[src/rtl/freq_meter_pkg.sv]
// Shared timebase constants and types for the frequency meter and
// the tick generator that derives its gate from the same crystal.
package freq_meter_pkg;

    localparam int CRYSTAL_MHZ = 50;

    typedef enum logic {
        IDLE = 1'b0,
        RUN  = 1'b1
    } fm_state_t;

    // Clock cycles in a gate of num_sec seconds at crystal_mhz MHz.
    function automatic int gate_cycles(input int crystal_mhz,
                                       input int num_sec);
        return crystal_mhz * 1_000_000 * num_sec;
    endfunction

endpackage

[src/rtl/freq_meter_sync_edge.sv]
// Brings the asynchronous measured signal into the CLK1 domain and
// emits one single-cycle pulse per rising edge.
module sync_edge (
    input  logic CLK1,
    input  logic arst_n,
    input  logic sig_in,
    output logic pulse
);

    logic s1;
    logic s2;
    logic s3;

    always_ff @(posedge CLK1 or negedge arst_n) begin
        if (!arst_n) begin
            s1 <= 1'b0;
            s2 <= 1'b0;
            s3 <= 1'b0;
        end else begin
            s1 <= sig_in;
            s2 <= s1;
            s3 <= s2;
        end
    end

    assign pulse = s2 & ~s3;

endmodule

[src/rtl/freq_meter.sv]
// Counts rising edges of sig_in over a fixed gate window and latches
// one saturating result per completed window.
module freq_meter
    import freq_meter_pkg::*;
#(
    parameter int CRYSTAL     = CRYSTAL_MHZ,
    parameter int NUM_SEC     = 1,
    parameter int GATE_CYCLES = gate_cycles(CRYSTAL, NUM_SEC),
    parameter int C           = 26,
    parameter int W           = 28
) (
    input  logic         CLK1,
    input  logic         arst_n,
    input  logic         sig_in,
    input  logic         en,
    output logic [W-1:0] count,
    output logic         valid,
    output logic         ovf,
    output logic         busy
);

    localparam logic [C-1:0] LAST = C'(GATE_CYCLES - 1);
    localparam logic [W-1:0] MAX  = '1;

    fm_state_t    state;
    fm_state_t    state_nx;
    logic [C-1:0] gate_cnt;
    logic [W-1:0] edge_cnt;
    logic [W-1:0] edge_nx;
    logic         sat;
    logic         lost;
    logic         close;
    logic         pulse;

    sync_edge u_sync (
        .CLK1   (CLK1),
        .arst_n (arst_n),
        .sig_in (sig_in),
        .pulse  (pulse)
    );

    // An edge arriving while the counter sits at MAX is lost.
    always_comb begin
        edge_nx = edge_cnt;
        lost    = 1'b0;
        if (pulse) begin
            if (edge_cnt == MAX) begin
                lost = 1'b1;
            end else begin
                edge_nx = edge_cnt + 1'b1;
            end
        end
    end

    always_ff @(posedge CLK1 or negedge arst_n) begin
        if (!arst_n) begin
            state <= IDLE;
        end else begin
            state <= state_nx;
        end
    end

    // en is checked before the terminal count so a drop wins.
    always_comb begin
        state_nx = state;
        close    = 1'b0;
        unique case (state)
            IDLE: begin
                if (en) begin
                    state_nx = RUN;
                end
            end
            RUN: begin
                if (!en) begin
                    state_nx = IDLE;
                end else if (gate_cnt == LAST) begin
                    close = 1'b1;
                end
            end
        endcase
    end

    always_ff @(posedge CLK1 or negedge arst_n) begin
        if (!arst_n) begin
            gate_cnt <= '0;
            edge_cnt <= '0;
            sat      <= 1'b0;
        end else if (state != RUN || !en || close) begin
            gate_cnt <= '0;
            edge_cnt <= '0;
            sat      <= 1'b0;
        end else begin
            gate_cnt <= gate_cnt + 1'b1;
            edge_cnt <= edge_nx;
            sat      <= sat | lost;
        end
    end

    always_ff @(posedge CLK1 or negedge arst_n) begin
        if (!arst_n) begin
            count <= '0;
            ovf   <= 1'b0;
            valid <= 1'b0;
        end else begin
            valid <= close;
            if (close) begin
                count <= edge_nx;
                ovf   <= sat | lost;
            end
        end
    end

    assign busy = (state == RUN);

endmodule

[config.mk]
export PLATFORM = asap7
export DESIGN_NAME = freq_meter
export DESIGN_NICKNAME = d
export VERILOG_FILES = /design/src/rtl/freq_meter_pkg.sv /design/src/rtl/freq_meter_sync_edge.sv /design/src/rtl/freq_meter.sv
export SDC_FILE = /design/constraint.sdc
export NUM_CORES = 1
export LEC_CHECK = 0
export ABC_CLOCK_PERIOD_IN_PS = 280
export BUFFER_PORTS_ARGS = -buffer_cell BUFx3_ASAP7_75t_R
export CAP_MARGIN = 25
export CORE_MARGIN = 1
export CORE_UTILIZATION = 61
export CORNER = BC
export DETAILED_ROUTE_END_ITERATION = 10
export GPL_TIMING_DRIVEN = 0
export PLACE_DENSITY = 0.82
export SLEW_MARGIN = 25
export SYNTH_ARGS = -nofsm -noshare
export SYNTH_HDL_FRONTEND = slang
export SYNTH_SLANG_ARGS = --single-unit
[constraint.sdc]
# times in ps, capacitances in fF
create_clock -name CLK1 -period 280 [get_ports CLK1]
set_input_delay 42 -clock CLK1 [delete_from_list [all_inputs] [get_ports CLK1]]
set_output_delay 42 -clock CLK1 [all_outputs]
set_load 2 [all_outputs]
==> tab_implementation.tex, run 1 <==
\begin{tabular}{lr}
\hline
Metric & Value \\
\hline
\multicolumn{2}{l}{\textbf{Finish}} \\
\quad Area delta synth->final & 16.6\% \\
\quad Layout cell share with drive strength beyond 1 & 0.335 \\
\quad Number of fill cells in the layout & 570 \\
\quad Antenna diodes & 0 \\
\quad Util after Layout & 0.732 \\
\quad Nets & 605 \\
\multicolumn{2}{l}{\textbf{Critical path}} \\
\quad Maximum fanout along the worst path & 10 \\
\quad Register-to-register path setup slack & 10 ps \\
\quad Kind of end point of the critical path & register \\
\quad Reg2Reg Launch Point & gate\_cnt[0]\$\_DFF\_PN0\_ \\
\quad Sort of element at the start of the critical path & register \\
\quad Crit path required time & 325 ps \\
\quad End of the worst register-to-register path & edge\_cnt[12]\$\_DFF\_PN0\_ \\
\quad Data arrival time at the worst-slack endpoint & 315 ps \\
\quad Worst setup path category & reg -> reg \\
\quad Worst-case reg-to-reg path depth & 8 \\
\multicolumn{2}{l}{\textbf{Floorplanning}} \\
\quad Core box area & 113 µm² \\
\quad Die outline width & 12.8 µm \\
\quad Die Ht & 12.8 µm \\
\quad Starting density of the core & 0.627 \\
\quad Core Rows & 39 \\
\quad Die footprint & 163 µm² \\
\quad Top-Level Pins & 35 \\
\multicolumn{2}{l}{\textbf{Clock tree}} \\
\quad Clock latency reported for the late side of the worst-skew pair & 50 ps \\
\quad H-tree Lvls & 3 \\
\quad Num CTS Buffers & 9 \\
\quad Setup repair bufs after CTS & 0 \\
\quad Clock root cell & BUFx4\_ASAP7\_75t\_R \\
\quad Number of buffers on the longest clock path & 2 \\
\quad Clock tree from TritonCTS & built \\
\quad Clk slew on worst S/H paths & 23 ps \\
\quad Number of clock sinks & 89 \\
\multicolumn{2}{l}{\textbf{Synthesis}} \\
\quad Fraction of synthesized cell area taken by the top area cell type & 0.475 \\
\quad Yosys warning total & 1 \\
\quad Share of async-settable or async-resettable flops after synthesis & 1.00 \\
\quad Seq cells post-synth & 89 \\
\quad Yosys cell types & 34 \\
\quad Prevailing post-synth register cell & DFFASRHQNx1\_ASAP7\_75t\_R \\
\quad Proportion of synthesized chip area in sequential cells & 0.475 \\
\quad Netlist Area Pre-Place & 71.0 µm² \\
\quad Synthesized netlist cell count & 462 \\
\quad Mean cell area of the mapped netlist & 0.154 µm² \\
\quad Ranking of synthesized cells by area & DFFASRHQNx1\_ASAP7\_75t\_R 48\%, AO31x2\_ASAP7\_75t\_R 6.6\%, AND3x2\_ASAP7\_75t\_R 5.5\% \\
\quad Cell type contributing the most total cell area after synthesis & DFFASRHQNx1\_ASAP7\_75t\_R \\
\multicolumn{2}{l}{\textbf{Global routing}} \\
\quad GR Layer Usage M3 & 0.212 \\
\quad Number of global-route vias before repair & 4417 \\
\quad Global route overflow & 0 \\
\quad Routing usage on M4 & 0.0253 \\
\quad Most heavily used metal layer in global routing & M2 \\
\quad Grt M2 use & 0.224 \\
\quad First-pass GRT wire length & 2110 µm \\
\quad Maximum number of pins on one net before global-route repair & 39 \\
\quad Total routing resource utilization after global routing & 0.0996 \\
\multicolumn{2}{l}{\textbf{STA}} \\
\quad Minimum period implied by the final worst setup slack & 270 ps \\
\quad Number of failing setup endpoints in the final timing report & 0 \\
\quad RSZ-0062 raised after global routing & no \\
\quad Setup total negative slack & 0 ps \\
\quad Highest attainable clock frequency & 3710 MHz \\
\quad Post-Route Skew & 3.90 ps \\
\quad Number of hold violations in the final report & 0 \\
\quad Pins Over Slew Limit & 0 \\
\quad Worst-case headroom to the max-slew limit & 0.784 \\
\quad Final cycle utilization of the critical path & 0.963 \\
\quad Actual slew at the worst max-slew pin & 69.0 ps \\
\multicolumn{2}{l}{\textbf{Detailed routing}} \\
\quad Post-route M2 wirelength & 446 µm \\
\quad Sum of M3 wire segment lengths after detailed routing & 688 µm \\
\quad Remaining DRCs & 0 \\
\quad Detailed-routing iteration count for the pre-antenna-repair pass & 4 \\
\quad Average wire per standard cell & 1.89 µm \\
\quad DRT antenna net count & 0 \\
\quad Ratio of routed vias to standard cells & 6.85 \\
\quad Total via count after detailed routing & 4683 \\
\quad DR iter-0 viols & 152 \\
\quad Total Routed Length & 1300 µm \\
\quad M4 wire length & 129 µm \\
\multicolumn{2}{l}{\textbf{Power and ir drop}} \\
\quad PwrDens & 7390 mW/mm² \\
\quad P\_leak & 0.0419 µW \\
\quad Maximum ir drop on the vdd rail & 3.85 mV \\
\multicolumn{2}{l}{\textbf{Outcome}} \\
\quad Run status & finished clean \\
\multicolumn{2}{l}{\textbf{Job}} \\
\quad Number of max-cap violations & 0 \\
\multicolumn{2}{l}{\textbf{Hold path}} \\
\quad Class of the worst hold path & in -> async \\
\multicolumn{2}{l}{\textbf{Place}} \\
\quad I/O Buffers & 34 \\
\quad HPWL after DPL & 979 µm \\
\quad Gp weighted congestion & 0.568 \\
\hline
\end{tabular}
[layout make-up]
| type | count | area (µm²) | area share |
|---|---|---|---|
| tie cells | 89 | 3.89 | 0.0470 |
| well taps | 78 | 2.27 | 0.0275 |
| inverters | 60 | 2.62 | 0.0317 |
| repair buffers | 40 | 3.91 | 0.0472 |
| clock buffers | 9 | 0.919 | 0.0111 |
| clock inverters | 7 | 0.860 | 0.0104 |
| flip-flops and latches | 89 | 33.7 | 0.408 |
| multi-input cells | 292 | 32.5 | 0.392 |
| plain buffers | 20 | 2.08 | 0.0252 |
[metrics by stage]
| step | setup slack [ps] | instance area [µm²] | hold slack [ps] | total power, µW | instances |
|---|---|---|---|---|---|
| floorplan | 35.7 | 74.8 | 25.1 | 323 | 550 |
| global placement | 20.4 | 80.1 | 31.3 | 338 | 662 |
| detailed placement | 18.0 | 80.7 | 31.8 | 342 | 664 |
| CTS | 13.7 | 82.8 | 2.26 | 615 | 684 |
| global route | 3.12 | 82.8 | 1.12 | 633 | 684 |
| finish | 10.4 | 82.8 | 2.93 | 612 | 684 |
[layer usage]
| metal | part of all wire | up-vias |
|---|---|---|
| M3 | 0.53 | 271 |
| M1 | - | 1766 |
| M6 | 0 | 0 |
| M4 | 0.10 | 30 |
| M7 | 0 | - |
| M5 | 0.023 | 0 |
| M2 | 0.34 | 2616 |
[cells in the mapped netlist, types with 4 or more instances]
cell / count
OAI21x1_ASAP7_75t_R: 13
OA21x2_ASAP7_75t_R: 11
NOR3x1_ASAP7_75t_R: 6
OR3x1_ASAP7_75t_R: 23
BUFx6f_ASAP7_75t_R: 5
AO31x2_ASAP7_75t_R: 20
OA211x2_ASAP7_75t_R: 5
AND2x4_ASAP7_75t_R: 10
AO21x1_ASAP7_75t_R: 17
OR5x1_ASAP7_75t_R: 11
AND3x2_ASAP7_75t_R: 38
DFFASRHQNx1_ASAP7_75t_R: 89
AND2x2_ASAP7_75t_R: 16
BUFx3_ASAP7_75t_R: 5
OR2x2_ASAP7_75t_R: 18
INVx1_ASAP7_75t_R: 60
XOR2x2_ASAP7_75t_R: 4
OR4x1_ASAP7_75t_R: 23
AND3x1_ASAP7_75t_R: 4
BUFx2_ASAP7_75t_R: 9
NAND2x1_ASAP7_75t_R: 39
NOR2x1_ASAP7_75t_R: 17
[sequential cells by signal (all words and copies together) (netlist names)]
register and cells:
u_sync.s1 1, ovf 1, u_sync.s3 1, busy 1
valid 1, sat 1, edge_cnt 28, gate_cnt 26
count 28, u_sync.s2 1
[logic make-up (layout without fill, tap and decap cells)]
group,Yosys count,after routing,share of synthesized area
compound gates,73,73,0.146
xor+xnor,7,7,0.0158
buf+inv,80,136,0.0664
flops,89,89,0.475
other cells,1,89,0.000616
simple gates,212,212,0.296
[worst max-delay path, cell delays in order (launching register included)]
cell	delay, ps
DFFASRHQNx1_ASAP7_75t_R	59
OR5x1_ASAP7_75t_R	36
BUFx3_ASAP7_75t_R	19
OR3x2_ASAP7_75t_R	33
OR4x1_ASAP7_75t_R	40
AND3x1_ASAP7_75t_R	21
BUFx6f_ASAP7_75t_R	17
BUFx12f_ASAP7_75t_R	18
AND2x4_ASAP7_75t_R	15
[placed cells by master (no fill, tap or decap), drive strengths merged]
cell,count
DFFASRHQN,89
TIEHI,89
BUF,69
INV,66
AND3,42
NAND2,39
AND2,26
OR3,24
OR4,23
AO31,20
OR2,18
NOR2,17
AO21,17
OAI21,13
OR5,11
OA21,11
NOR3,6
OA211,5
XOR2,4
XNOR2,3
AND5,3
AND4,2
AOI21,2
AO22,2
NAND3,1
OA31,1
AOI22,1
AO221,1
CKINVDC,1
[where the power goes]
group / switching (µW) / total (µW) / internal, µW
registers: 2.78 / 285 / 282
clock network: 182 / 278 / 95.6
logic: 33.6 / 49.6 / 15.9
[repair_timing]
action,CTS,global route
hold buffers,4,0
gates resized for setup,0,0
hold endpoints to repair,16,0
[how the worst max path moves through the flow]
stage	slack, ps	end	start	cells after the start
after floorplan	36	count[1]$_DFFE_PN0P_	gate_cnt[0]$_DFF_PN0_	8
after global placement	20	count[8]$_DFFE_PN0P_	gate_cnt[0]$_DFF_PN0_	8
after detailed placement	18	edge_cnt[15]$_DFF_PN0_	gate_cnt[0]$_DFF_PN0_	8
after CTS	14	edge_cnt[15]$_DFF_PN0_	gate_cnt[0]$_DFF_PN0_	8
after global routing	3	edge_cnt[14]$_DFF_PN0_	gate_cnt[0]$_DFF_PN0_	8
final	10	edge_cnt[12]$_DFF_PN0_	gate_cnt[0]$_DFF_PN0_	8
Power figures use the tool's default switching activity.
==> run 2: changes to the inputs <==
--- a/config.mk
+++ b/config.mk
@@ -5,7 +5,7 @@
 export SDC_FILE = /design/constraint.sdc
 export NUM_CORES = 1
 export LEC_CHECK = 0
-export ABC_CLOCK_PERIOD_IN_PS = 280
+export ABC_CLOCK_PERIOD_IN_PS = 305
 export BUFFER_PORTS_ARGS = -buffer_cell BUFx3_ASAP7_75t_R
 export CAP_MARGIN = 25
 export CORE_MARGIN = 1
==> constraint.sdc (replaced) <==
# times in ps, capacitances in fF
create_clock -name CLK1 -period 305 [get_ports CLK1]
set_input_delay 45.75 -clock CLK1 [delete_from_list [all_inputs] [get_ports CLK1]]
set_output_delay 45.75 -clock CLK1 [all_outputs]
set_load 2 [all_outputs]
==> tab_implementation.tex, run 2 (synthesized netlist as in run 1, its figures left out) <==
\begin{tabular}{lr}
\hline
Metric & Value \\
\hline
\multicolumn{2}{l}{\textbf{Clock tree}} \\
\quad Clk slew on worst S/H paths & 23 ps \\
\quad Clock tree from TritonCTS & built \\
\quad H-tree Lvls & 3 \\
\quad Setup repair bufs after CTS & 0 \\
\quad Number of buffers on the longest clock path & 2 \\
\quad Clock root cell & BUFx4\_ASAP7\_75t\_R \\
\quad Number of resized instances in the post-cts repair step & 0 \\
\quad Number of clock sinks & 89 \\
\quad Clock latency reported for the late side of the worst-skew pair & 50 ps \\
\quad Num CTS Buffers & 9 \\
\multicolumn{2}{l}{\textbf{Detailed routing}} \\
\quad Remaining DRCs & 0 \\
\quad Average wire per standard cell & 1.89 µm \\
\quad Total Routed Length & 1290 µm \\
\quad DRT antenna net count & 0 \\
\quad Detailed-routing iteration count for the pre-antenna-repair pass & 4 \\
\quad Total via count after detailed routing & 4745 \\
\quad DR iter-0 viols & 159 \\
\quad Ratio of routed vias to standard cells & 6.95 \\
\multicolumn{2}{l}{\textbf{Critical path}} \\
\quad Worst setup path category & reg -> reg \\
\quad Register-to-register path setup slack & 34 ps \\
\quad Worst path slowest cell & DFFASRHQNx1\_ASAP7\_75t\_R \\
\quad Maximum fanout along the worst path & 10 \\
\quad Buf+Inv Stages, Crit Path & 3 \\
\quad Worst path cell trace & OR5x1 > BUFx3 > OR3x2 > OR4x1 > AND3x1 > BUFx6f > BUFx12f > AND2x4 \\
\quad Worst-case reg-to-reg path depth & 8 \\
\quad Largest stage delay, worst path & 59 ps \\
\quad Beginning of the critical path & gate\_cnt[0]\$\_DFF\_PN0\_ \\
\quad Largest delay share family, worst path & simple AND/OR/NAND/NOR gates \\
\quad End of the worst register-to-register path & edge\_cnt[12]\$\_DFF\_PN0\_ \\
\quad Crit path required time & 350 ps \\
\quad Kind of end point of the critical path & register \\
\quad Reg2Reg Launch Point & gate\_cnt[0]\$\_DFF\_PN0\_ \\
\quad Sort of element at the start of the critical path & register \\
\quad Data arrival time at the worst-slack endpoint & 317 ps \\
\multicolumn{2}{l}{\textbf{STA}} \\
\quad Pins Over Slew Limit & 0 \\
\quad Minimum period implied by the final worst setup slack & 271 ps \\
\quad Number of hold violations in the final report & 0 \\
\quad RSZ-0062 raised after global routing & no \\
\quad Highest attainable clock frequency & 3690 MHz \\
\quad Final cycle utilization of the critical path & 0.889 \\
\quad Worst-case headroom to the max-slew limit & 0.783 \\
\quad Number of failing setup endpoints in the final timing report & 0 \\
\quad Setup ws final & 33.9 ps \\
\quad Setup total negative slack & 0 ps \\
\quad Actual slew at the worst max-slew pin & 69.4 ps \\
\quad Post-Route Skew & 4.16 ps \\
\multicolumn{2}{l}{\textbf{Finish}} \\
\quad Nets & 604 \\
\quad Most frequent cells in the layout & 89 x DFFASRHQNx1\_ASAP7\_75t\_R, 89 x TIEHIx1\_ASAP7\_75t\_R, 60 x INVx1\_ASAP7\_75t\_R, 39 x BUFx3\_ASAP7\_75t\_R, 39 x NAND2x1\_ASAP7\_75t\_R \\
\quad Final design instance area without fill & 82.7 µm² \\
\quad Layout cell share with drive strength beyond 1 & 0.334 \\
\quad Area delta synth->final & 16.5\% \\
\quad Regs by FF count & count: 28 flops, edge\_cnt: 28 flops, gate\_cnt: 26 flops \\
\quad Antenna diodes & 0 \\
\multicolumn{2}{l}{\textbf{Place}} \\
\quad HPWL after DPL & 979 µm \\
\quad Worst setup slack after placement & 43.0 ps \\
\quad Gp weighted congestion & 0.568 \\
\quad I/O Buffers & 34 \\
\quad Total placed instance area & 80.7 µm² \\
\multicolumn{2}{l}{\textbf{Power and ir drop}} \\
\quad Fraction of power spent switching nets & 0.357 \\
\quad P\_leak & 0.0419 µW \\
\quad Psw & 200 µW \\
\quad Comb pwr share & 0.081 \\
\quad Int Pwr & 361 µW \\
\quad Tot Pwr & 562 µW \\
\quad PwrDens & 6790 mW/mm² \\
\quad Flop pwr share & 0.466 \\
\quad Maximum ir drop on the vdd rail & 3.54 mV \\
\quad Share of power burned in the clock network & 0.454 \\
\multicolumn{2}{l}{\textbf{Global routing}} \\
\quad Maximum number of pins on one net before global-route repair & 39 \\
\quad First-pass GRT wire length & 2110 µm \\
\quad Total routing resource utilization after global routing & 0.0996 \\
\quad Number of global-route vias before repair & 4417 \\
\quad Global route overflow & 0 \\
\multicolumn{2}{l}{\textbf{Outcome}} \\
\quad Run status & finished clean \\
\multicolumn{2}{l}{\textbf{Floorplanning}} \\
\quad Die Ht & 12.8 µm \\
\quad Die footprint & 163 µm² \\
\quad Die outline width & 12.8 µm \\
\quad Top-Level Pins & 35 \\
\quad Core box area & 113 µm² \\
\quad Core Rows & 39 \\
\quad Starting density of the core & 0.627 \\
\multicolumn{2}{l}{\textbf{Hold path}} \\
\quad Worst Hold Path Cells & 2 \\
\quad Worst hold path startpoint & sig\_in \\
\quad Class of the worst hold path & in -> reg \\
\quad End point of the most critical hold path & u\_sync.s1\$\_DFF\_PN0\_ \\
\multicolumn{2}{l}{\textbf{Job}} \\
\quad Number of max-cap violations & 0 \\
\hline
\end{tabular}
[run 2: cell count changes in the layout (fill, tap and decap cells not counted), sizes merged]
cell | before | now
BUF | 69 | 68
[run 2: how the worst max path moves through the flow]
stage,end,slack (ps),cells past startpoint
after detailed placement,edge_cnt[15]$_DFF_PN0_,43,8
after global placement,count[8]$_DFFE_PN0P_,45,8
after global routing,edge_cnt[14]$_DFF_PN0_,28,8
final,edge_cnt[12]$_DFF_PN0_,34,8
after floorplan,count[1]$_DFFE_PN0P_,61,8
after CTS,edge_cnt[15]$_DFF_PN0_,39,8
[run 2: metal layers]
layer / track usage / routed length, µm / up-vias
M6: 0 / 0 / 0
M2: 0.224 / 443 / 2657
M5: 0.0263 / 30 / 0
M4: 0.0253 / 131 / 29
M7: 0 / 0 / -
M1: - / - / 1764
M3: 0.212 / 686 / 295
[run 2: layout make-up]
type	count	area (µm²)
clock inverter	7	0.860
buffer	20	2.08
multi-input combinational	292	32.5
tap	78	2.27
timing repair buffer	39	3.83
fill	570	30.4
tie	89	3.89
inverter	60	2.62
clock buffer	9	0.919
sequential	89	33.7
[run 2: timing repair]
action,4_1_cts,5_1_grt
hold endpoints to repair,16,0
setup endpoints to repair,0,0
hold buffers,3,0
[run 2: power groups by stage]
stage	Sequential (µW)	Combinational (µW)	Clock (µW)
2_1_floorplan	270	26.8	0
3_3_place_gp	270	39.9	0
3_5_place_dp	270	43.7	0
4_1_cts	261	44.6	258
5_1_grt	262	47.7	272
6_report	261	45.3	255
[run 2: per-stage QoR]
stage / utilization / instances / hold slack, ps
finish: 0.731 / 683 / 4.32
global route: 0.731 / 683 / 1.82
detailed placement: 0.713 / 664 / 31.8
floorplan: - / 550 / 28.8
global placement: 0.708 / 662 / 31.3
CTS: 0.731 / 683 / 3.56
==> run 3: changes to the inputs <==
--- a/config.mk
+++ b/config.mk
@@ -14,6 +14,7 @@
 export DETAILED_ROUTE_END_ITERATION = 10
 export GPL_TIMING_DRIVEN = 0
 export PLACE_DENSITY = 0.82
+export RECOVER_POWER = 25
 export SLEW_MARGIN = 25
 export SYNTH_ARGS = -nofsm -noshare
 export SYNTH_HDL_FRONTEND = slang
==> tab_implementation.tex, run 3 (synthesized netlist as in run 1, its figures left out) <==
\begin{tabular}{lr}
\hline
Metric & Value \\
\hline
\multicolumn{2}{l}{\textbf{STA}} \\
\quad Setup ws final & 35.1 ps \\
\quad Final cycle utilization of the critical path & 0.885 \\
\quad Hold\_ws & 5.14 ps \\
\quad RSZ-0062 raised after global routing & no \\
\quad Post-Route Skew & 3.92 ps \\
\quad Worst-case headroom to the max-slew limit & 0.591 \\
\quad Minimum period implied by the final worst setup slack & 270 ps \\
\quad Pins Over Slew Limit & 0 \\
\quad Actual slew at the worst max-slew pin & 131 ps \\
\quad Number of failing setup endpoints in the final timing report & 0 \\
\quad Highest attainable clock frequency & 3700 MHz \\
\quad Setup total negative slack & 0 ps \\
\quad Number of hold violations in the final report & 0 \\
\multicolumn{2}{l}{\textbf{Place}} \\
\quad Total placed instance area & 80.7 µm² \\
\quad I/O Buffers & 34 \\
\quad Gp weighted congestion & 0.568 \\
\quad Worst setup slack after placement & 43.0 ps \\
\quad HPWL after DPL & 979 µm \\
\multicolumn{2}{l}{\textbf{Job}} \\
\quad Number of max-cap violations & 0 \\
\multicolumn{2}{l}{\textbf{Finish}} \\
\quad Number of fill cells in the layout & 567 \\
\quad Area delta synth->final & 15.8\% \\
\quad Most frequent cells in the layout & 89 x DFFASRHQNx1\_ASAP7\_75t\_R, 89 x TIEHIx1\_ASAP7\_75t\_R, 60 x INVx1\_ASAP7\_75t\_R, 39 x NAND2x1\_ASAP7\_75t\_R, 38 x AND3x2\_ASAP7\_75t\_R \\
\quad Final design instance area without fill & 82.2 µm² \\
\quad Regs by FF count & count: 28 flops, edge\_cnt: 28 flops, gate\_cnt: 26 flops \\
\quad Layout cell share with drive strength beyond 1 & 0.334 \\
\quad Antenna diodes & 0 \\
\quad Area taken by multi-input logic gates & 32.5 µm² \\
\quad Nets & 604 \\
\quad Register area & 33.7 µm² \\
\multicolumn{2}{l}{\textbf{Hold path}} \\
\quad Worst hold path startpoint & sig\_in \\
\quad Worst Hold Path Cells & 2 \\
\quad End point of the most critical hold path & u\_sync.s1\$\_DFF\_PN0\_ \\
\quad Class of the worst hold path & in -> reg \\
\multicolumn{2}{l}{\textbf{Global routing}} \\
\quad Number of global-route vias before repair & 4417 \\
\quad First-pass GRT wire length & 2110 µm \\
\quad Global route overflow & 0 \\
\quad Total routing resource utilization after global routing & 0.0996 \\
\quad Maximum number of pins on one net before global-route repair & 39 \\
\multicolumn{2}{l}{\textbf{Critical path}} \\
\quad Sort of element at the start of the critical path & register \\
\quad Crit path required time & 351 ps \\
\quad Worst-case reg-to-reg path depth & 8 \\
\quad Register-to-register path setup slack & 35 ps \\
\quad Data arrival time at the worst-slack endpoint & 315 ps \\
\quad Maximum fanout along the worst path & 10 \\
\quad Worst setup path category & reg -> reg \\
\quad End of the worst register-to-register path & edge\_cnt[12]\$\_DFF\_PN0\_ \\
\quad Kind of end point of the critical path & register \\
\quad Reg2Reg Launch Point & gate\_cnt[0]\$\_DFF\_PN0\_ \\
\multicolumn{2}{l}{\textbf{Power and ir drop}} \\
\quad Comb pwr share & 0.075 \\
\quad Flop pwr share & 0.469 \\
\quad Psw & 199 µW \\
\quad PwrDens & 6790 mW/mm² \\
\quad Share of power burned in the clock network & 0.456 \\
\quad P\_leak & 0.0412 µW \\
\quad Tot Pwr & 558 µW \\
\quad Fraction of power spent switching nets & 0.358 \\
\quad Maximum ir drop on the vdd rail & 3.52 mV \\
\quad Int Pwr & 358 µW \\
\multicolumn{2}{l}{\textbf{Clock tree}} \\
\quad Number of clock sinks & 89 \\
\quad Clock tree from TritonCTS & built \\
\quad Number of buffers on the longest clock path & 2 \\
\quad Clk slew on worst S/H paths & 23 ps \\
\quad Clock root cell & BUFx4\_ASAP7\_75t\_R \\
\quad Number of resized instances in the post-cts repair step & 0 \\
\quad Setup repair bufs after CTS & 0 \\
\quad H-tree Lvls & 3 \\
\quad Clock latency reported for the late side of the worst-skew pair & 50 ps \\
\quad Num CTS Buffers & 9 \\
\multicolumn{2}{l}{\textbf{Detailed routing}} \\
\quad Detailed-routing iteration count for the pre-antenna-repair pass & 4 \\
\quad Ratio of routed vias to standard cells & 6.95 \\
\quad Remaining DRCs & 0 \\
\quad Average wire per standard cell & 1.89 µm \\
\quad DRT antenna net count & 0 \\
\quad Total Routed Length & 1290 µm \\
\quad DR iter-0 viols & 144 \\
\quad Total via count after detailed routing & 4750 \\
\multicolumn{2}{l}{\textbf{Floorplanning}} \\
\quad Core Rows & 39 \\
\quad Core box area & 113 µm² \\
\quad Die Ht & 12.8 µm \\
\quad Starting density of the core & 0.627 \\
\quad Die outline width & 12.8 µm \\
\quad Die footprint & 163 µm² \\
\quad Top-Level Pins & 35 \\
\multicolumn{2}{l}{\textbf{Outcome}} \\
\quad Run status & finished clean \\
\hline
\end{tabular}
==> run 3: cell count changes in the layout (fill, tap and decap cells not counted) <==
cell	delta
BUFx2_ASAP7_75t_R	+5
BUFx3_ASAP7_75t_R	-3
BUFx16f_ASAP7_75t_R	-2
==> run 3: routing by layer <==
| layer | routed length (µm) | part of all wire | track usage | up-vias |
|---|---|---|---|---|
| M1 | - | - | - | 1764 |
| M4 | 129 | 0.10 | 0.0253 | 29 |
| M7 | 0 | 0 | 0 | - |
| M6 | 0 | 0 | 0 | 0 |
| M2 | 448 | 0.35 | 0.224 | 2662 |
| M5 | 30 | 0.023 | 0.0263 | 0 |
| M3 | 679 | 0.53 | 0.212 | 295 |
==> run 3: worst max-delay path, stage by stage, from the launching register on <==
cell and delay (ps):
DFFASRHQNx1_ASAP7_75t_R 59, OR5x1_ASAP7_75t_R 36, BUFx3_ASAP7_75t_R 19, OR3x2_ASAP7_75t_R 33, OR4x1_ASAP7_75t_R 40, AND3x1_ASAP7_75t_R 21
BUFx6f_ASAP7_75t_R 17, BUFx12f_ASAP7_75t_R 18, AND2x4_ASAP7_75t_R 15
==> run 3: worst max path at each step <==
stage          depth (start not counted)             startpoint  slack (ps)                      to
2_1_floorplan                          8  gate_cnt[0]$_DFF_PN0_          61    count[1]$_DFFE_PN0P_
3_3_place_gp                           8  gate_cnt[0]$_DFF_PN0_          45    count[8]$_DFFE_PN0P_
3_5_place_dp                           8  gate_cnt[0]$_DFF_PN0_          43  edge_cnt[15]$_DFF_PN0_
4_1_cts                                8  gate_cnt[0]$_DFF_PN0_          39  edge_cnt[15]$_DFF_PN0_
5_1_grt                                8  gate_cnt[0]$_DFF_PN0_          28  edge_cnt[14]$_DFF_PN0_
6_report                               8  gate_cnt[0]$_DFF_PN0_          35  edge_cnt[12]$_DFF_PN0_
==> run 3: power groups by stage <==
stage	sequential, µW	combinational [µW]	clock (µW)
finish	262	41.9	254
global route	262	44.3	272
CTS	261	44.6	258
detailed placement	270	43.7	0
global placement	270	39.9	0
floorplan	270	26.8	0
==> run 3: layout make-up <==
cell class	instances	share of cell area
clock inverter	7	0.0105
sequential	89	0.411
tap	78	0.0277
multi-input combinational	292	0.395
clock buffer	9	0.0112
tie	89	0.0474
timing repair buffer	39	0.0401
inverter	60	0.0319
buffer	20	0.0254
==> run 3: what timing repair did <==
| item | CTS | global route |
|---|---|---|
| hold buffers | 3 | 0 |
| setup endpoints to repair | 0 | 0 |
| endpoints found under the hold margin | 16 | 0 |
==> run 3: per-stage QoR <==
step	util	std cells
after floorplan	-	550
after global placement	0.708	662
after detailed placement	0.713	664
after CTS	0.731	683
after global routing	0.726	683
final	0.726	683
